This run uses the ASAP7 PDK with modified .lib files. The gates' delay, capacitance and power values were changed, so the results differ from those of the original ASAP7. The other PDK files (.lef, .gds, wire RC) are unchanged.

[src/rtl/sat_pkg.sv]
// Shared Sat Engine definitions: literal encoding, collector FSM states and default widths.
package sat_pkg;

  localparam logic [1:0] LIT_NONE = 2'b00;
  localparam logic [1:0] LIT_POS  = 2'b01;
  localparam logic [1:0] LIT_NEG  = 2'b10;
  localparam logic [1:0] LIT_BAD  = 2'b11;

  localparam int WIDTH_LVL_DEF   = 16;
  localparam int WIDTH_C_LEN_DEF = 4;

  typedef enum logic [1:0] {
    ST_IDLE = 2'd0,
    ST_SCAN = 2'd1,
    ST_OUT  = 2'd2
  } collect_state_e;

  // A literal belongs in the clause only when it carries a polarity.
  function automatic logic lit_present(input logic [1:0] lit);
    return (lit == LIT_POS) || (lit == LIT_NEG);
  endfunction

endpackage

[src/rtl/learnt_clause_collect_lit_lvl_accum.sv]
// Per-cycle accumulator for one {lit, lvl} pair: clause length, current-level count,
// backtrack level (max of lower levels) and the sticky bad-literal flag.
module lit_lvl_accum
  import sat_pkg::*;
#(
  parameter int WIDTH_LVL   = WIDTH_LVL_DEF,
  parameter int WIDTH_C_LEN = WIDTH_C_LEN_DEF
) (
  input  logic                   clk,
  input  logic                   rst,
  input  logic                   clear_i,
  input  logic                   en_i,
  input  logic [1:0]             lit_i,
  input  logic [WIDTH_LVL-1:0]   lvl_i,
  input  logic [WIDTH_LVL-1:0]   cur_lvl_i,
  output logic [WIDTH_C_LEN-1:0] len_o,
  output logic [WIDTH_C_LEN-1:0] cnt_o,
  output logic [WIDTH_LVL-1:0]   bkt_o,
  output logic                   err_o
);

  logic [WIDTH_C_LEN-1:0] len_q;
  logic [WIDTH_C_LEN-1:0] cnt_q;
  logic [WIDTH_LVL-1:0]   bkt_q;
  logic                   err_q;

  // NOTE: sequential state uses non-blocking assignments so every register samples pre-edge values.
  always_ff @(posedge clk or posedge rst) begin
    if (rst) begin
      len_q <= '0;
      cnt_q <= '0;
      bkt_q <= '0;
      err_q <= 1'b0;
    end else if (clear_i) begin
      len_q <= '0;
      cnt_q <= '0;
      bkt_q <= '0;
      err_q <= 1'b0;
    end else if (en_i) begin
      if (lit_present(lit_i)) begin
        len_q <= len_q + 1'b1;
        if (lvl_i == cur_lvl_i) begin
          cnt_q <= cnt_q + 1'b1;
        end else if (lvl_i > bkt_q) begin
          bkt_q <= lvl_i;
        end
      end else if (lit_i == LIT_BAD) begin
        err_q <= 1'b1;
      end
    end
  end

  assign len_o = len_q;
  assign cnt_o = cnt_q;
  assign bkt_o = bkt_q;
  assign err_o = err_q;

endmodule

[src/rtl/learnt_clause_collect.sv]
// Snapshots the per-variable learnt_lit/var_lvl array on start, scans one variable per cycle and
// presents the learnt clause with its length, backtrack level and current-level count over valid/ready.
module learnt_clause_collect
  import sat_pkg::*;
#(
  parameter int NUM_VARS    = 8,
  parameter int WIDTH_LVL   = WIDTH_LVL_DEF,
  parameter int WIDTH_C_LEN = WIDTH_C_LEN_DEF
) (
  input  logic                          clk,
  input  logic                          rst,
  input  logic                          start_i,
  input  logic [WIDTH_LVL-1:0]          cur_lvl_i,
  input  logic [2*NUM_VARS-1:0]         learnt_lits_i,
  input  logic [WIDTH_LVL*NUM_VARS-1:0] var_lvls_i,
  output logic                          busy_o,
  output logic                          learnt_valid_o,
  input  logic                          learnt_ready_i,
  output logic [2*NUM_VARS-1:0]         clause_o,
  output logic [WIDTH_C_LEN-1:0]        clause_len_o,
  output logic [WIDTH_LVL-1:0]          bkt_lvl_o,
  output logic [WIDTH_C_LEN-1:0]        cur_lvl_cnt_o,
  output logic                          err_o
);

  localparam int IDX_W = (NUM_VARS > 1) ? $clog2(NUM_VARS) : 1;
  localparam logic [IDX_W-1:0] LAST_IDX = IDX_W'(NUM_VARS - 1);

  collect_state_e              state_q;
  logic [IDX_W-1:0]            idx_q;
  logic [2*NUM_VARS-1:0]       lits_q;
  logic [WIDTH_LVL*NUM_VARS-1:0] lvls_q;
  logic [WIDTH_LVL-1:0]        cur_lvl_q;
  logic [2*NUM_VARS-1:0]       clause_q;
  logic [2*NUM_VARS-1:0]       clause_d;
  logic                        valid_q;
  logic                        busy_q;

  logic [1:0]                  scan_lit;
  logic [WIDTH_LVL-1:0]        scan_lvl;
  logic                        take_start;
  logic                        scan_en;

  assign take_start = (state_q == ST_IDLE) && start_i;
  assign scan_en    = (state_q == ST_SCAN);
  assign scan_lit   = lits_q[{idx_q, 1'b0} +: 2];
  assign scan_lvl   = lvls_q[idx_q*WIDTH_LVL +: WIDTH_LVL];

  // NOTE: every variable written in always_comb gets a default first, so no latch is inferred.
  always_comb begin
    clause_d = clause_q;
    if (lit_present(scan_lit)) begin
      clause_d[{idx_q, 1'b0} +: 2] = scan_lit;
    end
  end

  // NOTE: the snapshot array is reset as well, so the scan never reads undefined data after reset.
  always_ff @(posedge clk or posedge rst) begin
    if (rst) begin
      state_q   <= ST_IDLE;
      idx_q     <= '0;
      lits_q    <= '0;
      lvls_q    <= '0;
      cur_lvl_q <= '0;
      clause_q  <= '0;
      valid_q   <= 1'b0;
      busy_q    <= 1'b0;
    end else begin
      case (state_q)
        ST_IDLE: begin
          if (start_i) begin
            lits_q    <= learnt_lits_i;
            lvls_q    <= var_lvls_i;
            cur_lvl_q <= cur_lvl_i;
            clause_q  <= '0;
            idx_q     <= '0;
            busy_q    <= 1'b1;
            state_q   <= ST_SCAN;
          end
        end
        ST_SCAN: begin
          clause_q <= clause_d;
          idx_q    <= idx_q + 1'b1;
          if (idx_q == LAST_IDX) begin
            valid_q <= 1'b1;
            state_q <= ST_OUT;
          end
        end
        ST_OUT: begin
          // Result stays on the outputs after the handshake until the next start clears it.
          if (learnt_ready_i) begin
            valid_q <= 1'b0;
            busy_q  <= 1'b0;
            state_q <= ST_IDLE;
          end
        end
        default: begin
          valid_q <= 1'b0;
          busy_q  <= 1'b0;
          state_q <= ST_IDLE;
        end
      endcase
    end
  end

  lit_lvl_accum #(
    .WIDTH_LVL  (WIDTH_LVL),
    .WIDTH_C_LEN(WIDTH_C_LEN)
  ) u_accum (
    .clk      (clk),
    .rst      (rst),
    .clear_i  (take_start),
    .en_i     (scan_en),
    .lit_i    (scan_lit),
    .lvl_i    (scan_lvl),
    .cur_lvl_i(cur_lvl_q),
    .len_o    (clause_len_o),
    .cnt_o    (cur_lvl_cnt_o),
    .bkt_o    (bkt_lvl_o),
    .err_o    (err_o)
  );

  assign clause_o       = clause_q;
  assign learnt_valid_o = valid_q;
  assign busy_o         = busy_q;

endmodule

[config.mk]
export PLATFORM = asap7
export DESIGN_NAME = learnt_clause_collect
export DESIGN_NICKNAME = d
export VERILOG_FILES = /design/src/rtl/sat_pkg.sv /design/src/rtl/learnt_clause_collect_lit_lvl_accum.sv /design/src/rtl/learnt_clause_collect.sv
export SDC_FILE = /design/constraint.sdc
export NUM_CORES = 1
export LEC_CHECK = 0
export CAP_MARGIN = 40
export CORE_AREA = 1 1 19.6 19.8
export CORNER = TC
export CTS_BUF_LIST = BUFx4_ASAP7_75t_R
export DETAILED_ROUTE_END_ITERATION = 10
export DIE_AREA = 0 0 20.6 20.8
export DONT_BUFFER_PORTS = 1
export PLACE_DENSITY = 0.71
export SLEW_MARGIN = 20
export SYNTH_ARGS = -nofsm -noshare
export SYNTH_HDL_FRONTEND = slang
export SYNTH_SLANG_ARGS = --single-unit
export TC_NLDM_LIB_FILES = /design/modified/asap7sc7p5t_AO_RVT_TT_nldm_211120.lib /design/modified/asap7sc7p5t_INVBUF_RVT_TT_nldm_220122.lib /design/modified/asap7sc7p5t_OA_RVT_TT_nldm_211120.lib /design/modified/asap7sc7p5t_SIMPLE_RVT_TT_nldm_211120.lib /design/modified/asap7sc7p5t_SEQ_RVT_TT_nldm_220123.lib
[constraint.sdc]
# times in ps, capacitances in fF
create_clock -name clk -period 395 [get_ports clk]
set_input_delay 59.25 -clock clk [delete_from_list [all_inputs] [get_ports clk]]
set_output_delay 59.25 -clock clk [all_outputs]
set_load 5 [all_outputs]
[asap7_excerpts/config.mk]
# From asap7/config.mk (excerpt)
# The design's config.mk overrides what is set with ?=.
export DONT_USE_CELLS          = *x1p*_ASAP7* *xp*_ASAP7*
export DONT_USE_CELLS          += SDF* ICG*
export PLACE_DENSITY ?= 0.60
export MIN_ROUTING_LAYER       ?= M2
export MIN_CLK_ROUTING_LAYER   ?= M4
export MAX_ROUTING_LAYER       ?= M7
[asap7_excerpts/tech.lef]
# From asap7/lef/asap7_tech_1x_201209.lef (excerpt)
LAYER M1
  TYPE ROUTING ;
  DIRECTION VERTICAL ;
  PITCH 0.036 ;
  WIDTH 0.018 ;
END M1
LAYER M2
  TYPE ROUTING ;
  DIRECTION HORIZONTAL ;
  WIDTH 0.018 ;
  PITCH 0.045 0.036 ;
END M2
LAYER M3
  TYPE ROUTING ;
  DIRECTION VERTICAL ;
  PITCH 0.036 ;
  WIDTH 0.018 ;
END M3
LAYER M4
  TYPE ROUTING ;
  DIRECTION HORIZONTAL ;
  PITCH 0.048 ;
  WIDTH 0.024 ;
END M4
LAYER M5
  TYPE ROUTING ;
  DIRECTION VERTICAL ;
  PITCH 0.048 ;
  WIDTH 0.024 ;
END M5
LAYER M6
  TYPE ROUTING ;
  DIRECTION HORIZONTAL ;
  PITCH 0.064 ;
  WIDTH 0.032 ;
END M6
LAYER M7
  TYPE ROUTING ;
  DIRECTION VERTICAL ;
  PITCH 0.064 ;
  WIDTH 0.032 ;
  TYPE ROUTING ;
  DIRECTION VERTICAL ;
END M7
# From asap7/lef/asap7sc7p5t_28_R_1x_220121a.lef (excerpt)
SITE asap7sc7p5t
  CLASS CORE ;
  SIZE 0.054 BY 0.270 ;
END asap7sc7p5t
[asap7_excerpts/setRC.tcl]
# From asap7/setRC.tcl (excerpt)
# kohm/um and fF/um, for estimates until the routed wires are extracted.
set_layer_rc -layer M2 -resistance 4.62311E-02 -capacitance 1.84542E-01
set_layer_rc -layer M3 -resistance 3.63251E-02 -capacitance 1.53955E-01
set_layer_rc -layer M4 -resistance 2.03083E-02 -capacitance 1.89434E-01
set_layer_rc -layer M5 -resistance 1.93005E-02 -capacitance 1.71593E-01
set_layer_rc -layer M6 -resistance 1.18619E-02 -capacitance 1.76146E-01
set_layer_rc -layer M7 -resistance 1.25311E-02 -capacitance 1.47030E-01
set_wire_rc -signal -resistance 3.23151E-02 -capacitance 1.73323E-01
set_wire_rc -clock -resistance 5.13971E-02 -capacitance 1.44549E-01
[asap7_excerpts/modified/cells.lib]
/* modified .lib: these are not the original PDK's values */
/* Excerpt of the modified library that the flow read. Cells: for some kinds of gate, the type with
   the most total area after synthesis (run 1). Some cells of the worst setup path after layout (run
   1) are included. Delay tables are given for some arcs of that path, cut to the rows and columns
   near its slews and loads. Of an arc's conditions, only those that set its delay on the path are
   kept. Further tables are examples, with their first few index points only. All files have the
   units and conditions of the first. Everything else is left out. */
/* /design/modified/asap7sc7p5t_AO_RVT_TT_nldm_211120.lib (modified) */
library (asap7sc7p5t_AO_RVT_TT_nldm_211120) {
  delay_model : table_lookup;
  capacitive_load_unit (1,ff);
  leakage_power_unit : "1pW";
  time_unit : "1ps";
  voltage_unit : "1V";
  nom_voltage : 0.7;
  lu_table_template (delay_template_7x7_x1) {
    variable_1 : input_net_transition;
    variable_2 : total_output_net_capacitance;
  }
  cell (AO21x1_ASAP7_75t_R) {
    area : 0.08748;
    leakage_power () {
      value : 145.6;
    }
    pin (Y) {
      direction : output;
      function : "(A1 * A2) + (B)";
    }
    pin (A1) {
      direction : input;
      capacitance : 0.483742;
      rise_capacitance : 0.483742;
      fall_capacitance : 0.476307;
    }
    pin (A2) {
      direction : input;
      capacitance : 0.495917;
      rise_capacitance : 0.495917;
      fall_capacitance : 0.495561;
    }
    pin (B) {
      direction : input;
      capacitance : 0.496541;
      rise_capacitance : 0.491124;
      fall_capacitance : 0.496541;
    }
  }
  cell (AO32x1_ASAP7_75t_R) {
    area : 0.11664;
    pin (Y) {
      direction : output;
      function : "(A1 * A2 * A3) + (B1 * B2)";
      timing () {
        related_pin : "B1";
        timing_sense : positive_unate;
        timing_type : combinational;
        when : "(A1 * A2 * !A3 * B2)";
        cell_rise (delay_template_7x7_x1) {
          index_1 ("5, 10");
          index_2 ("0.72, 1.44");
          values ( \
            "14.1452, 16.5998", \
            "15.1265, 17.58" \
          );
        }
      }
    }
    pin (A1) {
      direction : input;
      capacitance : 0.437087;
      rise_capacitance : 0.433705;
      fall_capacitance : 0.437087;
    }
    pin (A2) {
      direction : input;
      capacitance : 0.362679;
      rise_capacitance : 0.362679;
      fall_capacitance : 0.359468;
    }
    pin (A3) {
      direction : input;
      capacitance : 0.404834;
      rise_capacitance : 0.404834;
      fall_capacitance : 0.401114;
    }
    pin (B1) {
      direction : input;
      capacitance : 0.385454;
      rise_capacitance : 0.385454;
      fall_capacitance : 0.385442;
    }
    pin (B2) {
      direction : input;
      capacitance : 0.348986;
      rise_capacitance : 0.348986;
      fall_capacitance : 0.344062;
    }
  }
}
/* /design/modified/asap7sc7p5t_INVBUF_RVT_TT_nldm_220122.lib (modified) */
library (asap7sc7p5t_INVBUF_RVT_TT_nldm_211120) {
  lu_table_template (delay_template_7x7_x1) {
    variable_1 : input_net_transition;
    variable_2 : total_output_net_capacitance;
  }
  cell (BUFx2_ASAP7_75t_R) {
    area : 0.0729;
    leakage_power () {
      value : 182.811;
    }
    pin (Y) {
      direction : output;
      function : "A";
    }
    pin (A) {
      direction : input;
      capacitance : 0.448794;
      rise_capacitance : 0.448794;
      fall_capacitance : 0.448753;
    }
  }
  cell (BUFx3_ASAP7_75t_R) {
    area : 0.08748;
    pin (Y) {
      direction : output;
      function : "A";
      timing () {
        related_pin : "A";
        timing_sense : positive_unate;
        timing_type : combinational;
        cell_rise (delay_template_7x7_x1) {
          index_1 ("20, 40, 80");
          index_2 ("2.88, 5.76, 11.52, 23.04");
          values ( \
            "14.5732, 17.255, 22.2472, 32.0821", \
            "17.9642, 20.6909, 25.7459, 35.5704", \
            "22.5652, 25.3172, 30.3761, 40.2189" \
          );
        }
      }
    }
    pin (A) {
      direction : input;
      capacitance : 0.528856;
      rise_capacitance : 0.528856;
      fall_capacitance : 0.528835;
    }
  }
  cell (INVx1_ASAP7_75t_R) {
    area : 0.04374;
    leakage_power () {
      value : 67.018;
    }
    pin (Y) {
      direction : output;
      function : "!A";
      timing () {
        related_pin : "A";
        timing_sense : negative_unate;
        timing_type : combinational;
        cell_rise (delay_template_7x7_x1) {
          index_1 ("5, 10");
          index_2 ("0.72, 1.44");
          values ( \
            "3.79893, 5.41269", \
            "4.78465, 6.38875" \
          );
        }
      }
    }
    pin (A) {
      direction : input;
      capacitance : 0.613729;
      rise_capacitance : 0.613729;
      fall_capacitance : 0.613451;
    }
  }
}
/* /design/modified/asap7sc7p5t_OA_RVT_TT_nldm_211120.lib (modified) */
library (asap7sc7p5t_OA_RVT_TT_nldm_211120) {
  lu_table_template (delay_template_7x7_x1) {
    variable_1 : input_net_transition;
    variable_2 : total_output_net_capacitance;
  }
  power_lut_template (power_template_7x7_x1) {
    variable_1 : input_transition_time;
    variable_2 : total_output_net_capacitance;
  }
  cell (OA211x2_ASAP7_75t_R) {
    area : 0.11664;
    pin (Y) {
      direction : output;
      function : "(A1 * B * C) + (A2 * B * C)";
      timing () {
        related_pin : "B";
        timing_sense : positive_unate;
        timing_type : combinational;
        when : "(A1 * A2 * C)";
        cell_fall (delay_template_7x7_x1) {
          index_1 ("5, 10, 20");
          index_2 ("1.44, 2.88");
          values ( \
            "35.09, 39.0991", \
            "36.8354, 40.8781", \
            "40.1358, 44.159" \
          );
        }
      }
    }
    pin (A1) {
      direction : input;
      capacitance : 0.468568;
      rise_capacitance : 0.463798;
      fall_capacitance : 0.468568;
    }
    pin (A2) {
      direction : input;
      capacitance : 0.496232;
      rise_capacitance : 0.495985;
      fall_capacitance : 0.496232;
    }
    pin (B) {
      direction : input;
      capacitance : 0.37806;
      rise_capacitance : 0.37806;
      fall_capacitance : 0.372047;
    }
    pin (C) {
      direction : input;
      capacitance : 0.388276;
      rise_capacitance : 0.388276;
      fall_capacitance : 0.380022;
    }
  }
  cell (OA21x2_ASAP7_75t_R) {
    area : 0.10206;
    leakage_power () {
      value : 156.483;
    }
    pin (Y) {
      direction : output;
      function : "(A1 * B) + (A2 * B)";
      internal_power () {
        related_pin : "B";
        when : "(!A1 * A2)";
        rise_power (power_template_7x7_x1) {
          index_1 ("5, 10");
          index_2 ("1.44, 2.88");
          values ( \
            "0.204242, 0.214112", \
            "0.199888, 0.20946" \
          );
        }
      }
    }
    pin (A1) {
      direction : input;
      capacitance : 0.532497;
      rise_capacitance : 0.525259;
      fall_capacitance : 0.532497;
    }
    pin (A2) {
      direction : input;
      capacitance : 0.561495;
      rise_capacitance : 0.560567;
      fall_capacitance : 0.561495;
    }
    pin (B) {
      direction : input;
      capacitance : 0.549748;
      rise_capacitance : 0.549748;
      fall_capacitance : 0.542507;
    }
  }
}
/* /design/modified/asap7sc7p5t_SIMPLE_RVT_TT_nldm_211120.lib (modified) */
library (asap7sc7p5t_SIMPLE_RVT_TT_nldm_211120) {
  lu_table_template (delay_template_7x7_x1) {
    variable_1 : input_net_transition;
    variable_2 : total_output_net_capacitance;
  }
  power_lut_template (power_template_7x7_x1) {
    variable_1 : input_transition_time;
    variable_2 : total_output_net_capacitance;
  }
  cell (AND2x2_ASAP7_75t_R) {
    area : 0.08748;
    leakage_power () {
      value : 154.28;
    }
    pin (Y) {
      direction : output;
      function : "(A * B)";
    }
    pin (A) {
      direction : input;
      capacitance : 0.463993;
      rise_capacitance : 0.463993;
      fall_capacitance : 0.451299;
    }
    pin (B) {
      direction : input;
      capacitance : 0.505269;
      rise_capacitance : 0.504984;
      fall_capacitance : 0.505269;
    }
  }
  cell (AND3x1_ASAP7_75t_R) {
    area : 0.08748;
    pin (Y) {
      direction : output;
      function : "(A * B * C)";
      timing () {
        related_pin : "C";
        timing_sense : positive_unate;
        timing_type : combinational;
        cell_rise (delay_template_7x7_x1) {
          index_1 ("10, 20, 40");
          index_2 ("0.72, 1.44");
          values ( \
            "17.7276, 20.4595", \
            "19.0061, 21.7309", \
            "21.1245, 23.9161" \
          );
        }
      }
    }
    pin (A) {
      direction : input;
      capacitance : 0.566165;
      rise_capacitance : 0.565538;
      fall_capacitance : 0.566165;
    }
    pin (B) {
      direction : input;
      capacitance : 0.530894;
      rise_capacitance : 0.530894;
      fall_capacitance : 0.519457;
    }
    pin (C) {
      direction : input;
      capacitance : 0.530198;
      rise_capacitance : 0.530198;
      fall_capacitance : 0.517706;
    }
  }
  cell (MAJx2_ASAP7_75t_R) {
    area : 0.13122;
    leakage_power () {
      value : 182.876;
    }
    pin (Y) {
      direction : output;
      function : "(A * B) + (A * C) + (B * C)";
      timing () {
        related_pin : "A";
        timing_sense : positive_unate;
        timing_type : combinational;
        cell_rise (delay_template_7x7_x1) {
          index_1 ("5, 10, 20");
          index_2 ("1.44, 2.88, 5.76");
          values ( \
            "21.5884, 25.4192, 31.9236", \
            "23.058, 26.8812, 33.3853", \
            "26.2804, 30.0887, 36.592" \
          );
        }
      }
    }
    pin (A) {
      direction : input;
      capacitance : 0.549809;
      rise_capacitance : 0.549474;
      fall_capacitance : 0.549809;
    }
    pin (B) {
      direction : input;
      capacitance : 1.03749;
      rise_capacitance : 1.02927;
      fall_capacitance : 1.03749;
    }
    pin (C) {
      direction : input;
      capacitance : 0.882289;
      rise_capacitance : 0.882289;
      fall_capacitance : 0.881524;
    }
  }
  cell (NAND2x1_ASAP7_75t_R) {
    area : 0.08748;
    leakage_power () {
      value : 144.152;
    }
    pin (Y) {
      direction : output;
      function : "(!A) + (!B)";
      timing () {
        related_pin : "A";
        timing_sense : negative_unate;
        timing_type : combinational;
        cell_fall (delay_template_7x7_x1) {
          index_1 ("40, 80, 160");
          index_2 ("0.72, 1.44");
          values ( \
            "7.1401, 8.80691", \
            "8.79401, 11.077", \
            "10.3107, 13.5473" \
          );
        }
      }
      internal_power () {
        related_pin : "B";
        rise_power (power_template_7x7_x1) {
          index_1 ("5, 10, 20");
          index_2 ("0.72, 1.44");
          values ( \
            "0.250125, 0.260074", \
            "0.240284, 0.24808", \
            "0.23055, 0.236482" \
          );
        }
      }
    }
    pin (A) {
      direction : input;
      capacitance : 0.663423;
      rise_capacitance : 0.663423;
      fall_capacitance : 0.639161;
    }
    pin (B) {
      direction : input;
      capacitance : 0.663522;
      rise_capacitance : 0.662525;
      fall_capacitance : 0.663522;
    }
  }
  cell (NOR2x1_ASAP7_75t_R) {
    area : 0.08748;
    leakage_power () {
      value : 128.018;
    }
    pin (Y) {
      direction : output;
      function : "(!A * !B)";
      timing () {
        related_pin : "A";
        timing_sense : negative_unate;
        timing_type : combinational;
        cell_rise (delay_template_7x7_x1) {
          index_1 ("5, 10, 20");
          index_2 ("0.72, 1.44");
          values ( \
            "5.88756, 7.66735", \
            "6.84139, 8.63524", \
            "8.3558, 10.3519" \
          );
        }
      }
    }
    pin (A) {
      direction : input;
      capacitance : 1.02139;
      rise_capacitance : 0.983018;
      fall_capacitance : 1.02139;
    }
    pin (B) {
      direction : input;
      capacitance : 1.03752;
      rise_capacitance : 1.03752;
      fall_capacitance : 1.035;
    }
  }
  cell (OR2x2_ASAP7_75t_R) {
    area : 0.08748;
    leakage_power () {
      value : 225.279;
    }
    pin (Y) {
      direction : output;
      function : "(A) + (B)";
    }
    pin (A) {
      direction : input;
      capacitance : 0.440844;
      rise_capacitance : 0.431048;
      fall_capacitance : 0.440844;
    }
    pin (B) {
      direction : input;
      capacitance : 0.453065;
      rise_capacitance : 0.453065;
      fall_capacitance : 0.452016;
    }
  }
  cell (OR3x1_ASAP7_75t_R) {
    area : 0.08748;
    pin (Y) {
      direction : output;
      function : "(A) + (B) + (C)";
      timing () {
        related_pin : "C";
        timing_sense : positive_unate;
        timing_type : combinational;
        cell_fall (delay_template_7x7_x1) {
          index_1 ("10, 20");
          index_2 ("0.72, 1.44, 2.88");
          values ( \
            "26.4573, 29.7304, 35.1451", \
            "28.3579, 31.6264, 37.0187" \
          );
        }
      }
    }
    pin (A) {
      direction : input;
      capacitance : 0.514613;
      rise_capacitance : 0.514613;
      fall_capacitance : 0.512788;
    }
    pin (B) {
      direction : input;
      capacitance : 0.481164;
      rise_capacitance : 0.471316;
      fall_capacitance : 0.481164;
    }
    pin (C) {
      direction : input;
      capacitance : 0.481413;
      rise_capacitance : 0.470647;
      fall_capacitance : 0.481413;
    }
  }
  cell (TIEHIx1_ASAP7_75t_R) {
    area : 0.04374;
    leakage_power () {
      value : 1.01713;
    }
    pin (H) {
      direction : output;
      function : "1";
    }
  }
  cell (XNOR2x2_ASAP7_75t_R) {
    area : 0.16038;
    leakage_power () {
      value : 302.767;
    }
    pin (Y) {
      direction : output;
      function : "(A * B) + (!A * !B)";
      timing () {
        related_pin : "A";
        timing_sense : positive_unate;
        timing_type : combinational;
        when : "B";
        cell_rise (delay_template_7x7_x1) {
          index_1 ("5, 10, 20");
          index_2 ("1.44, 2.88, 5.76");
          values ( \
            "23.0144, 26.8985, 33.5685", \
            "24.2279, 28.1114, 34.7828", \
            "26.5906, 30.4612, 37.1078" \
          );
        }
      }
    }
    pin (A) {
      direction : input;
      capacitance : 0.758671;
      rise_capacitance : 0.755347;
      fall_capacitance : 0.758671;
    }
    pin (B) {
      direction : input;
      capacitance : 0.733471;
      rise_capacitance : 0.733471;
      fall_capacitance : 0.651901;
    }
  }
}
/* /design/modified/asap7sc7p5t_SEQ_RVT_TT_nldm_220123.lib (modified) */
library (asap7sc7p5t_SEQ_RVT_TT_nldm_220123) {
  lu_table_template (delay_template_7x7) {
    variable_1 : input_net_transition;
    variable_2 : total_output_net_capacitance;
  }
  power_lut_template (passive_power_template_7x1) {
    variable_1 : input_transition_time;
  }
  cell (DFFASRHQNx1_ASAP7_75t_R) {
    area : 0.37908;
    leakage_power () {
      value : 403.977;
    }
    pin (QN) {
      direction : output;
      function : "IQN";
      timing () {
        related_pin : "CLK";
        timing_sense : non_unate;
        timing_type : rising_edge;
        cell_rise (delay_template_7x7) {
          index_1 ("5, 10, 20");
          index_2 ("2.88, 5.76");
          values ( \
            "50.7012, 61.7048", \
            "52.0497, 63.054", \
            "54.6732, 65.6737" \
          );
        }
      }
    }
    pin (CLK) {
      direction : input;
      capacitance : 0.425867;
      rise_capacitance : 0.425867;
      fall_capacitance : 0.424208;
      internal_power () {
        when : "(!D * !RESETN * !SETN * !QN)";
        rise_power (passive_power_template_7x1) {
          index_1 ("5, 10");
          values ( \
            "0.237642, 0.235056" \
          );
        }
      }
    }
    pin (D) {
      direction : input;
      capacitance : 0.516745;
      rise_capacitance : 0.516745;
      fall_capacitance : 0.514055;
    }
    pin (RESETN) {
      direction : input;
      capacitance : 0.680607;
      rise_capacitance : 0.680607;
      fall_capacitance : 0.678338;
    }
    pin (SETN) {
      direction : input;
      capacitance : 0.993094;
      rise_capacitance : 0.991061;
      fall_capacitance : 0.993094;
    }
    ff (IQN,IQNN) {
      clear : "!SETN";
      clocked_on : "CLK";
      next_state : "!D";
      preset : "!RESETN";
    }
  }
}
The following results are with the modified .lib, not the original.
* Use of the excerpt's cells after synthesis (run 1)
** Cells by type
- DFFASRHQNx1 :: number 208, total area 78.849 um^2
- OA21x2 :: number 170, total area 17.350 um^2
- NAND2x1 :: number 167, total area 14.609 um^2
- AND2x2 :: number 85, total area 7.436 um^2
- AO21x1 :: number 65, total area 5.686 um^2
- BUFx2 :: number 78, total area 5.686 um^2
- AO32x1 :: number 36, total area 4.199 um^2
- INVx1 :: number 75, total area 3.280 um^2
- OA211x2 :: number 18, total area 2.100 um^2
- XNOR2x2 :: number 13, total area 2.085 um^2
- OR2x2 :: number 22, total area 1.925 um^2
- BUFx3 :: number 18, total area 1.575 um^2
- AND3x1 :: number 17, total area 1.487 um^2
- OR3x1 :: number 14, total area 1.225 um^2
- NOR2x1 :: number 12, total area 1.050 um^2
- MAJx2 :: number 4, total area 0.525 um^2
- TIEHIx1 :: number 1, total area 0.044 um^2
- types not in the excerpt (23) :: number 103, total area 14.857 um^2
- total :: number 1106, total area 163.967 um^2

* Slew, load and delay along the final worst setup path (run 1)
With extracted wires. A load is pins plus wire; the timer also models wire resistance, so a delay can differ from the table's value at that load.
** Launch
- Path kind :: flip-flop to flip-flop
- Launch clock arrival :: 56.7 ps
** Arcs
- DFFASRHQNx1 :: arc CLK -> QN, edges rise -> rise, input wire delay 0.0 ps, input slew 9.8 ps, fanout 4, load 2.91 fF, arc delay 52.0 ps, output arrival 108.8 ps
- BUFx3 :: arc A -> Y, edges rise -> rise, input wire delay 0.2 ps, input slew 31.2 ps, fanout 26, load 17.84 fF, arc delay 26.3 ps, output arrival 135.3 ps
- NAND2x1 :: arc A -> Y, edges rise -> fall, input wire delay 0.4 ps, input slew 40.2 ps, fanout 1, load 0.53 fF, arc delay 6.7 ps, output arrival 142.3 ps
- OA211x2 :: arc B -> Y, edges fall -> fall, input wire delay 0.0 ps, input slew 5.9 ps, fanout 3, load 2.15 fF, arc delay 37.3 ps, output arrival 179.7 ps
- OR3x1 :: arc C -> Y, edges fall -> fall, input wire delay 0.2 ps, input slew 18.1 ps, fanout 1, load 0.61 fF, arc delay 27.5 ps, output arrival 207.4 ps
- AND2x2 :: arc A -> Y, edges fall -> fall, input wire delay 0.1 ps, input slew 10.9 ps, fanout 4, load 3.96 fF, arc delay 19.5 ps, output arrival 226.9 ps
- OA222x2 :: arc B1 -> Y, edges fall -> fall, input wire delay 0.9 ps, input slew 14.4 ps, fanout 2, load 1.11 fF, arc delay 31.8 ps, output arrival 259.6 ps
- OA211x2 :: arc B -> Y, edges fall -> fall, input wire delay 0.1 ps, input slew 12.3 ps, fanout 2, load 1.41 fF, arc delay 37.5 ps, output arrival 297.2 ps
- AND5x1 :: arc A -> Y, edges fall -> fall, input wire delay 0.0 ps, input slew 15.2 ps, fanout 1, load 0.83 fF, arc delay 16.6 ps, output arrival 313.8 ps
- AOI211x1 :: arc A2 -> Y, edges fall -> rise, input wire delay 0.0 ps, input slew 7.2 ps, fanout 8, load 5.02 fF, arc delay 23.9 ps, output arrival 337.7 ps
- BUFx3 :: arc A -> Y, edges rise -> rise, input wire delay 0.5 ps, input slew 49.3 ps, fanout 10, load 7.47 fF, arc delay 22.4 ps, output arrival 360.6 ps
- AND3x1 :: arc C -> Y, edges rise -> rise, input wire delay 1.9 ps, input slew 19.2 ps, fanout 1, load 0.59 fF, arc delay 18.4 ps, output arrival 380.9 ps
- AO32x1 :: arc B1 -> Y, edges rise -> rise, input wire delay 0.0 ps, input slew 8.9 ps, fanout 1, load 0.57 fF, arc delay 14.4 ps, output arrival 395.3 ps
** End of the path
- Arrival time :: 395.4 ps
- Required time :: 436.5 ps
- Path slack :: 41.1 ps

The following results are with the modified .lib, not the original.
==> results_dict.tcl, run 1 <==
set metrics [dict create \
    place_worst_setup_slack_ps 45.3 \
    tns_ps 0 \
    wl_m2_um 1330 \
    dpl.hpwl_um 2980 \
    vias_per_cell 7.79 \
    cp-end-kind "register" \
    timing.fmax_mhz 2830 \
    clock_skew_ps 4.06 \
    crit_chain "BUFx3 > NAND2x1 > OA211x2 > OR3x1 > AND2x2 > OA222x2 > OA211x2 > AND5x1 > AOI211x1 > BUFx3 > AND3x1 > AO32x1" \
    drc_errors 0 \
    cp.arrival_ps 395 \
    netlist_top_cells_area "DFFASRHQNx1 (48%), OA21x2 (11%), NAND2x1 (8.9%)" \
    wl_m4_um 646 \
    dr.pass1.iters 4 \
    synth_async_sr_flop_share_pct 100 \
    n_antenna_cell 0 \
    synth_cell_types 40 \
    grt_overflow 0 \
    dieArea_um2 428 \
    dp_cells 1370 \
    maxCapViolCount 0 \
    clk_latency_ps 57 \
    yosysTopAreaCellShare_pct 48.1 \
    power.density_mw_per_mm2 20000 \
    worst_slack_ps 41.1 \
    finalSetupViolCount 0 \
    synth_area_per_cell_um2 0.148 \
    antenna_left 0 \
    cts_resized 0 \
    start_kind "register" \
    synthCells 1106 \
    fin_nets 1443 \
    area_delta_synth_final_pct 9.04 \
    wl_per_cell_um 2.75 \
    min_path_type "in -> reg" \
    drt_iter0_drc 305 \
    design.core.area_um2 345 \
    leakage_nw 145 \
    run_status "finished, final reports clean" \
    timing_worst_setup_path_type "reg -> reg" \
    clockBufferDepth 3 \
    ioPinCount 207 \
    synth_commonest_cells "DFFASRHQNx1 (208), OA21x2 (170), NAND2x1 (167)" \
    crit_buf_inv 2 \
    path_max_fanout 26 \
    grt_usage_pct 11.1 \
    rrSetupSlack_ps 41 \
    root_buffer "BUFx4" \
    htree_levels 2 \
    period_share_pct 89.6 \
    rows 69 \
    ys_warn_count 1 \
    die_x_um 20.6 \
    numClockSinks 208 \
    start_util_pct 47.5 \
    synth_area_um2 164 \
    ys_seq_area_share_pct 48.1 \
    clkTransAtPathRegs_ps 11 \
    fin_util_pct 51.8 \
    cts_tree "built" \
    slowest_delay_ps 52 \
    rsz0062_at_grt "no" \
    drive_above_1_share_pct 32.2 \
    yosysMostFrequentCell "DFFASRHQNx1" \
    synth_top_area_cell "DFFASRHQNx1" \
    finalNonFillerCells 1449 \
    max_slew_margin_pct 46.9 \
    period_needed_ps 354 \
    globalplace.congestion 0.599 \
    grt_pass1_wl_um 5870 \
    report.final.hold_viol_count 0 \
    port_buffers 0 \
    synthFlopType "DFFASRHQNx1" \
    critPathTopFamily "compound AO/OA/AOI/OAI gates" \
    vias 11300 \
    irDropWorstVdd_mv 5.56 \
    grt_max_degree 111 \
    ys_seq_elements 208 \
    critical_path_required_ps 436 \
    tightest_slew_ps 170 \
    wl_m3_um 1680 \
    fill_cells 1725 \
    power_mw 3.57 \
    cp_slowest_cell "DFFASRHQNx1" \
    grt_pass1_vias 9894 \
    routed_wl_um 3980 \
    drv_slew 0 \
    cts_buffers 42 \
    die_h_um 20.8 \
]
[logic make-up after synthesis]
logic type / Yosys count / synth area share [%]
compound gates: 349 / 23.4
xor+xnor: 19 / 1.88
fa+ha+maj: 4 / 0.320
buf+inv: 176 / 6.86
flops: 208 / 48.1
other cells: 1 / 0.0267
simple gates: 349 / 19.5
[final cells by class]
cell class / instances / area (um^2) / share of cell area [%]
clock buffers: 63 / 6.43 / 3.60
clock inverters: 13 / 0.642 / 0.359
inverters: 75 / 3.31 / 1.85
multi-input cells: 721 / 73.8 / 41.3
flip-flops and latches: 208 / 78.8 / 44.1
well taps: 138 / 4.02 / 2.25
tie cells: 208 / 9.10 / 5.09
repair buffers: 23 / 2.61 / 1.46
[through the flow]
step	area (um^2)	hold WS (ps)
after CTS	179	9.13
final	179	12.0
after global routing	179	6.62
after global placement	171	47.5
after detailed placement	172	47.6
after floorplan	173	43.8
[layout by cell type (no fill, tap or decap), drive strengths merged, types with 4 or more instances in the layout]
| cell type | instances |
|---|---|
| AO21 | 65 |
| OR2 | 22 |
| INV | 88 |
| MAJ | 4 |
| XOR2 | 4 |
| AND4 | 13 |
| AO33 | 4 |
| OA222 | 4 |
| AOI21 | 9 |
| OA21 | 170 |
| OR3 | 14 |
| AND5 | 5 |
| AOI221 | 5 |
| TIEHI | 208 |
| AOI211 | 4 |
| OAI22 | 4 |
| NAND2 | 168 |
| OAI21 | 13 |
| XNOR2 | 15 |
| AND3 | 17 |
| NAND3 | 9 |
| DFFASRHQN | 208 |
| AOI22 | 9 |
| OA211 | 18 |
| BUF | 86 |
| AO32 | 36 |
| NOR2 | 12 |
| AND2 | 85 |
[worst register-to-register path, delay by kind of cell, from the launching register on]
| kind | cells | stage delay (ps) |
|---|---|---|
| AOI/OAI and AO/OA | 5 | 146 |
| buffers and inverters | 2 | 49 |
| DFF | 1 | 52 |
| and+or+nand+nor | 5 | 91 |
[what timing repair did]
action	4_1_cts	5_1_grt
hold buffers	3	0
setup buffers	0	0
endpoints found under the hold margin	12	0
[registers in the layout, indices dropped and copies added, names as in the netlist, 3 cells and up]
signal and cells:
lits_q 16, u_accum.bkt_o 16, cur_lvl_q 16, u_accum.cnt_o 4, u_accum.len_o 4, lvls_q 128
clause_o 16, idx_q 3
[worst paths after layout]
check                         startpoint                end  cells after the start
max                             idx_q[1]  u_accum.bkt_o[12]                     12
min                        var_lvls_i[3]          lvls_q[3]                      1
max reg2reg                     idx_q[1]  u_accum.bkt_o[12]                     12
min reg2reg                 clause_o[15]       clause_o[15]                      1
max in group asynchronous            rst         lvls_q[97]                      5
min in group asynchronous            rst   u_accum.len_o[1]                      3
[power breakdown]
part	leakage, nW	internal, mW	switching, mW	total (mW)
clock	10.7	0.215	0.221	0.436
sequential	53.5	0.948	0.186	1.13
combinational	80.9	0.984	1.02	2.00
[routing by layer]
layer  GRT usage [%]  part of all wire, %
M2              24.6                   33
M3              19.0                   42
M4              6.47                   16
M5              5.42                  7.9
M6                 0                0.050
M7                 0                    0
Power figures use the tool's default switching activity.
==> run 2: changes to the inputs <==
--- a/config.mk
+++ b/config.mk
@@ -5,12 +5,13 @@
 export SDC_FILE = /design/constraint.sdc
 export NUM_CORES = 1
 export LEC_CHECK = 0
+export ABC_AREA = 1
 export CAP_MARGIN = 40
-export CORE_AREA = 1 1 19.6 19.8
+export CORE_AREA = 1 1 21 21.2
 export CORNER = TC
 export CTS_BUF_LIST = BUFx4_ASAP7_75t_R
 export DETAILED_ROUTE_END_ITERATION = 10
-export DIE_AREA = 0 0 20.6 20.8
+export DIE_AREA = 0 0 22 22.2
 export DONT_BUFFER_PORTS = 1
 export PLACE_DENSITY = 0.71
 export SLEW_MARGIN = 20
The following results are with the modified .lib, not the original.
==> run 2 against run 1 <==
First-iteration DRC count down 19%. Total power rose by 2.3%. Utilization is 0.32 points lower. Via count rose by 9.8%. Sequential power shrank 12%. Combinational power increased by 12%. Global-route usage shrank 0.75 points. Routed wire length grew 4.7%. Setup slack improved by 48 ps. Area after synthesis rose by 15%. Clock power down 5.0%. Die area is 14% higher. Largest power group unchanged. Highest routed layer is now M5.
==> results_dict.tcl, run 2 <==
set metrics [dict create \
    vias_per_cell 6.73 \
    largest_reg_flops 128 \
    drc_errors 0 \
    ys_seq_area_share_pct 41.7 \
    start_kind "register" \
    top_usage_layer "M2" \
    root_buffer "BUFx4" \
    timing.fmax_mhz 3270 \
    regMostFlops "lvls_q" \
    postCtsSetupRepairBufs 0 \
    cp.arrival_ps 349 \
    grtUsagem4_pct 3.61 \
    port_buffers 0 \
    synthAdderAreaFrac_pct 0 \
    fill_cells 2183 \
    ys_seq_elements 208 \
    cts_resized 0 \
    rows 74 \
    grt_pass1_wl_um 6280 \
    yosysMostFrequentCell "NAND2x1" \
    grt_max_degree 97 \
    yosysTopAreaCellShare_pct 41.7 \
    grt_usage_pct 10.3 \
    fin_nets 1833 \
    grt_pass1_vias 11600 \
    start_util_pct 47.5 \
    rsz0062_at_grt "no" \
    final_cell_mix "NAND2x1 (385), INVx1 (253), DFFASRHQNx1 (208), TIEHIx1 (208), AO21x1 (176)" \
    run_status "finished, final reports clean" \
    ys_warn_count 1 \
    critPathTopFamily "buffers and inverters" \
    htree_levels 2 \
    layout_commonest_cell "NAND2x1" \
    ctsHoldBuffers 1 \
    routed_wl_um 4160 \
    die_x_um 22 \
    design.core.area_um2 398 \
    numClockSinks 208 \
    cp-end-kind "register" \
    finalSetupViolCount 0 \
    crit_buf_inv 5 \
    cp_slowest_cell "INVx1" \
    synth-compound-area-share_pct 10.7 \
    tns_ps 0 \
    dpl.hpwl_um 3140 \
    synth_area_um2 189 \
    synth_area_per_cell_um2 0.129 \
    synth_xor_area_share_pct 0.254 \
    crit_chain "BUFx3 > INVx1 > BUFx3 > NOR2x1 > AOI21x1 > INVx1 > NAND2x1 > AOI21x1 > NAND3x2 > INVx3 > NAND2x2 > NAND3x1 > NAND2x2" \
    dp_cells 1771 \
    ioPinCount 207 \
    synth-simple-area-share_pct 38.2 \
    clkTransAtPathRegs_ps 10 \
    maxCapViolCount 0 \
    path_max_fanout 23 \
    antenna_left 0 \
    die_h_um 22.2 \
    use_m3_pct 20.8 \
    period_share_pct 77.5 \
    tightest_slew_ps 234 \
    netlist_top_cells_area "DFFASRHQNx1 (42%), NAND2x1 (18%), NAND3x1 (8.6%)" \
    finalNonFillerCells 1840 \
    drt_iter0_drc 247 \
    cts_buffers 42 \
    globalplace.congestion 0.557 \
    clk_latency_ps 58 \
    synth_top_area_cell "DFFASRHQNx1" \
    synth_comb_area_leader "simple AND/OR/NAND/NOR gates" \
    synthCells 1468 \
    synth_async_sr_flop_share_pct 100 \
    leakage_nw 176 \
    dr.pass1.iters 4 \
    cts_tree "built" \
    clockBufferDepth 3 \
    drive_above_1_share_pct 16.5 \
    area_delta_synth_final_pct 8.39 \
    m2_usage_pct 23.5 \
    irDropWorstVdd_mv 5.13 \
    n_antenna_cell 0 \
    synthFlopType "DFFASRHQNx1" \
    min_path_type "in -> reg" \
    grt_overflow 0 \
    synth_commonest_cells "NAND2x1 (385), INVx1 (249), DFFASRHQNx1 (208)" \
    vias 12400 \
    hold_slack_ps 6.89 \
    critical_path_required_ps 437 \
    dieArea_um2 488 \
    drv_slew 0 \
    timing_worst_setup_path_type "reg -> reg" \
    report.final.hold_viol_count 0 \
    power.density_mw_per_mm2 17800 \
    max_slew_margin_pct 26.9 \
    period_needed_ps 306 \
    clock_skew_ps 3.92 \
    wl_per_cell_um 2.26 \
    slowest_delay_ps 61 \
    synth_cell_types 28 \
]
==> run 2: cell count changes in the layout (fill, tap and decap cells not counted), moves of 17 or more <==
| cell | change |
|---|---|
| NAND2x2 | +19 |
| OA211x2 | -18 |
| NAND2x1 | +218 |
| AND2x2 | +75 |
| INVx1 | +170 |
| OR2x2 | -21 |
| AOI21x1 | +17 |
| NAND3x1 | +92 |
| AO21x1 | +111 |
| OA21x2 | -170 |
| AO32x1 | -35 |
==> run 2: cell families (layout without fill, tap and decap cells) <==
logic type             after synthesis  count (layout)
buffers and inverters              323             340
XOR/XNOR                             3               3
flip-flops                         208             208
other                                1             208
AND/OR/NAND/NOR                    717             717
AO/OA/AOI/OAI                      216             216
==> run 2: cell type report <==
| class | instances | area (um^2) | area share [%] |
|---|---|---|---|
| multi-input cells | 936 | 93.0 | 45.3 |
| flip-flops and latches | 208 | 78.8 | 38.5 |
| inverters | 253 | 11.2 | 5.47 |
| tie cells | 208 | 9.10 | 4.44 |
| clock buffers | 58 | 5.92 | 2.89 |
| well taps | 148 | 4.32 | 2.11 |
| repair buffers | 20 | 2.19 | 1.07 |
| clock inverters | 9 | 0.452 | 0.220 |
==> run 2: worst paths after layout <==
path | start | endpoint | slack [ps] | cells past startpoint
max | idx_q[2] | u_accum.bkt_o[3] | 89 | 13
min | learnt_ready_i | state_q[1] | 7 | 2
max reg2reg | idx_q[2] | u_accum.bkt_o[3] | 89 | 13
min reg2reg | u_accum.err_o | u_accum.err_o | 43 | 1
min in group asynchronous | rst | learnt_valid_o | 13 | 3
max in group asynchronous | rst | lvls_q[60] | 262 | 5
==> run 2: per-layer routing <==
| metal | wire length [um] | share of wire, % | vias to the layer above |
|---|---|---|---|
| M4 | 423 | 10 | 182 |
| M7 | 0 | 0 | - |
| M3 | 1990 | 48 | 729 |
| M1 | - | - | 4646 |
| M5 | 188 | 4.5 | 0 |
| M6 | 0 | 0 | 0 |
| M2 | 1560 | 37 | 6829 |
==> run 2: metrics by stage <==
step / area [um^2] / util (%) / power, mW / setup slack [ps]
3_5_place_dp: 198 / 49.9 / 3.25 / 97.8
4_1_cts: 205 / 51.5 / 3.67 / 95.8
5_1_grt: 205 / 51.5 / 3.83 / 74.8
3_3_place_gp: 198 / 49.8 / 3.22 / 102
6_report: 205 / 51.5 / 3.66 / 88.8
2_1_floorplan: 198 / - / 3.04 / 50.3
==> run 2: power breakdown <==
part           leakage [nW]  switching (mW)  internal, mW
Sequential             48.4           0.100         0.890
Combinational           117            1.40         0.855
Clock                  9.71           0.217         0.197
==> run 3: changes to the inputs <==
--- a/config.mk
+++ b/config.mk
@@ -13,7 +13,7 @@
 export DETAILED_ROUTE_END_ITERATION = 10
 export DIE_AREA = 0 0 22 22.2
 export DONT_BUFFER_PORTS = 1
-export PLACE_DENSITY = 0.71
+export PLACE_DENSITY = 0.73
 export SLEW_MARGIN = 20
 export SYNTH_ARGS = -nofsm -noshare
 export SYNTH_HDL_FRONTEND = slang
==> constraint.sdc (replaced) <==
# times in ps, capacitances in fF
create_clock -name clk -period 268 [get_ports clk]
set_input_delay 40.2 -clock clk [delete_from_list [all_inputs] [get_ports clk]]
set_output_delay 40.2 -clock clk [all_outputs]
set_load 5 [all_outputs]
The following results are with the modified .lib, not the original.
==> run 3 against run 2 <==
Setup slack got worse by 76 ps. Global-route usage rose by 0.28 points. Critical endpoint is now u_accum.bkt_o[8]. Cell count rose by 10%.
==> results_dict.tcl, run 3 (synthesized netlist as in run 2, its figures left out) <==
set metrics [dict create \
    run_status "finished, final reports clean" \
    globalplace.congestion 0.563 \
    drive_above_1_share_pct 24.7 \
    cts_buffers 43 \
    dieArea_um2 488 \
    crit_buf_inv 5 \
    cp_slowest_cell "DFFASRHQNx1" \
    multi_input_area_um2 93.0 \
    start_kind "register" \
    tns_ps 0 \
    hold_slack_ps 5.11 \
    area_delta_synth_final_pct 16.0 \
    drv_slew 0 \
    slowest_delay_ps 48 \
    dpl.hpwl_um 3190 \
    grt_pass1_vias 12400 \
    regMostFlops "lvls_q" \
    clk_latency_ps 57 \
    rsz0062_at_grt "no" \
    fin_util_pct 55.1 \
    critPathTopFamily "simple AND/OR/NAND/NOR gates" \
    port_buffers 0 \
    cp-end-kind "register" \
    root_buffer "BUFx4" \
    drc_errors 0 \
    design.core.area_um2 398 \
    finalSetupViolCount 0 \
    rows 74 \
    period_needed_ps 255 \
    n_antenna_cell 0 \
    tightest_slew_ps 226 \
    max_slew_margin_pct 29.4 \
    wl_per_cell_um 2.11 \
    cts_resized 0 \
    clockBufferDepth 3 \
    numClockSinks 208 \
    drt_iter0_drc 322 \
    start_util_pct 47.5 \
    worst_slack_ps 12.8 \
    period_share_pct 95.2 \
    layout_commonest_cell "NAND2x1" \
    vias_per_cell 6.50 \
    cts_tree "built" \
    antenna_left 0 \
    clkTransAtPathRegs_ps 11 \
    grt_pass1_wl_um 6510 \
    power.density_mw_per_mm2 25100 \
    leakage_nw 196 \
    grt_overflow 0 \
    routed_wl_um 4280 \
    fin_nets 2023 \
    cp.arrival_ps 298 \
    ioPinCount 207 \
    irDropWorstVdd_mv 10.3 \
    maxCapViolCount 0 \
    clock_skew_ps 3.41 \
    final_cell_mix "NAND2x1 (385), INVx1 (255), DFFASRHQNx1 (208), TIEHIx1 (208)" \
    vias 13200 \
    path_common_cell "NAND2x1" \
    die_h_um 22.2 \
    crit_chain "BUFx6f > INVx4 > NOR2x2 > BUFx3 > NAND2x1 > NAND3x1 > NAND2x1 > NAND2x1 > NAND2x1 > NOR2x1 > NAND2x1 > NOR2x1 > NAND2x1 > NAND3x2 > INVx3 > BUFx3 > NAND3x1 > NAND2x2" \
    power_mw 5.50 \
    path_max_fanout 23 \
    largest_reg_flops 128 \
    grt_max_degree 111 \
    place_worst_setup_slack_ps 8.28 \
    dr.pass1.iters 4 \
    report.final.hold_viol_count 0 \
    critical_path_required_ps 311 \
    grt_usage_pct 10.6 \
    fill_cells 2104 \
    register_area_um2 78.8 \
    timing.fmax_mhz 3920 \
    min_path_type "in -> reg" \
    die_x_um 22 \
    htree_levels 2 \
    timing_worst_setup_path_type "reg -> reg" \
]
[run 3: cell types whose count changed in the layout (fill, tap and decap cells not counted), sizes merged]
cell  previous run  this run
BUF             78       266
[run 3: stage by stage]
step / instances / instance area [um^2]
floorplan: 1675 / 198
global placement: 1777 / 199
detailed placement: 1777 / 199
CTS: 2009 / 218
global route: 2028 / 219
finish: 2028 / 219
[run 3: what timing repair did]
item	in CTS	in global routing
endpoints found under the hold margin	200	10
setup buffers	0	8
setup endpoints to repair	0	18
hold buffers	166	10
[run 3: layout make-up]
type	instances	area share, %
inverters	253	5.11
well taps	148	1.97
multi-input cells	936	42.4
clock buffers	57	2.65
repair buffers	209	7.64
tie cells	208	4.15
clock inverters	9	0.186
flip-flops and latches	208	35.9
[run 3: worst paths after layout]
| path | from | endpoint | slack (ps) | cells after the start |
|---|---|---|---|---|
| min in group asynchronous | rst | u_accum.bkt_o[10] | 9 | 4 |
| min | var_lvls_i[60] | lvls_q[60] | 5 | 3 |
| min reg2reg | u_accum.err_o | u_accum.err_o | 44 | 1 |
| max reg2reg | idx_q[0] | u_accum.bkt_o[8] | 13 | 18 |
| max in group asynchronous | rst | u_accum.err_o | 198 | 5 |
| max | idx_q[0] | u_accum.bkt_o[8] | 13 | 18 |
[run 3: worst reg2reg max path, stage delays in order, from the launching register on]
cell         delay [ps]
DFFASRHQNx1          48
BUFx6f               17
INVx4                14
NOR2x2               21
BUFx3                18
NAND2x1               5
NAND3x1               8
NAND2x1              11
NAND2x1               7
NAND2x1               7
NOR2x1                5
NAND2x1               9
NOR2x1                9
NAND2x1              10
NAND3x2               6
INVx3                10
BUFx3                21
NAND3x1               9
NAND2x2               6
[run 3: report_power, final]
part / switching, mW / internal [mW]
combinational: 2.08 / 1.36
clock: 0.317 / 0.285
sequential: 0.147 / 1.31
[run 3: routing by layer]
| metal | wire length (um) | up-vias | part of all wire [%] | global-route usage [%] |
|---|---|---|---|---|
| M1 | - | 5024 | - | - |
| M2 | 1540 | 7138 | 36 | 24.4 |
| M3 | 2080 | 844 | 49 | 21.5 |
| M4 | 507 | 164 | 12 | 3.66 |
| M5 | 151 | 2 | 3.5 | 2.43 |
| M6 | 0 | 0 | 0 | 0 |
| M7 | 0 | - | 0 | 0 |
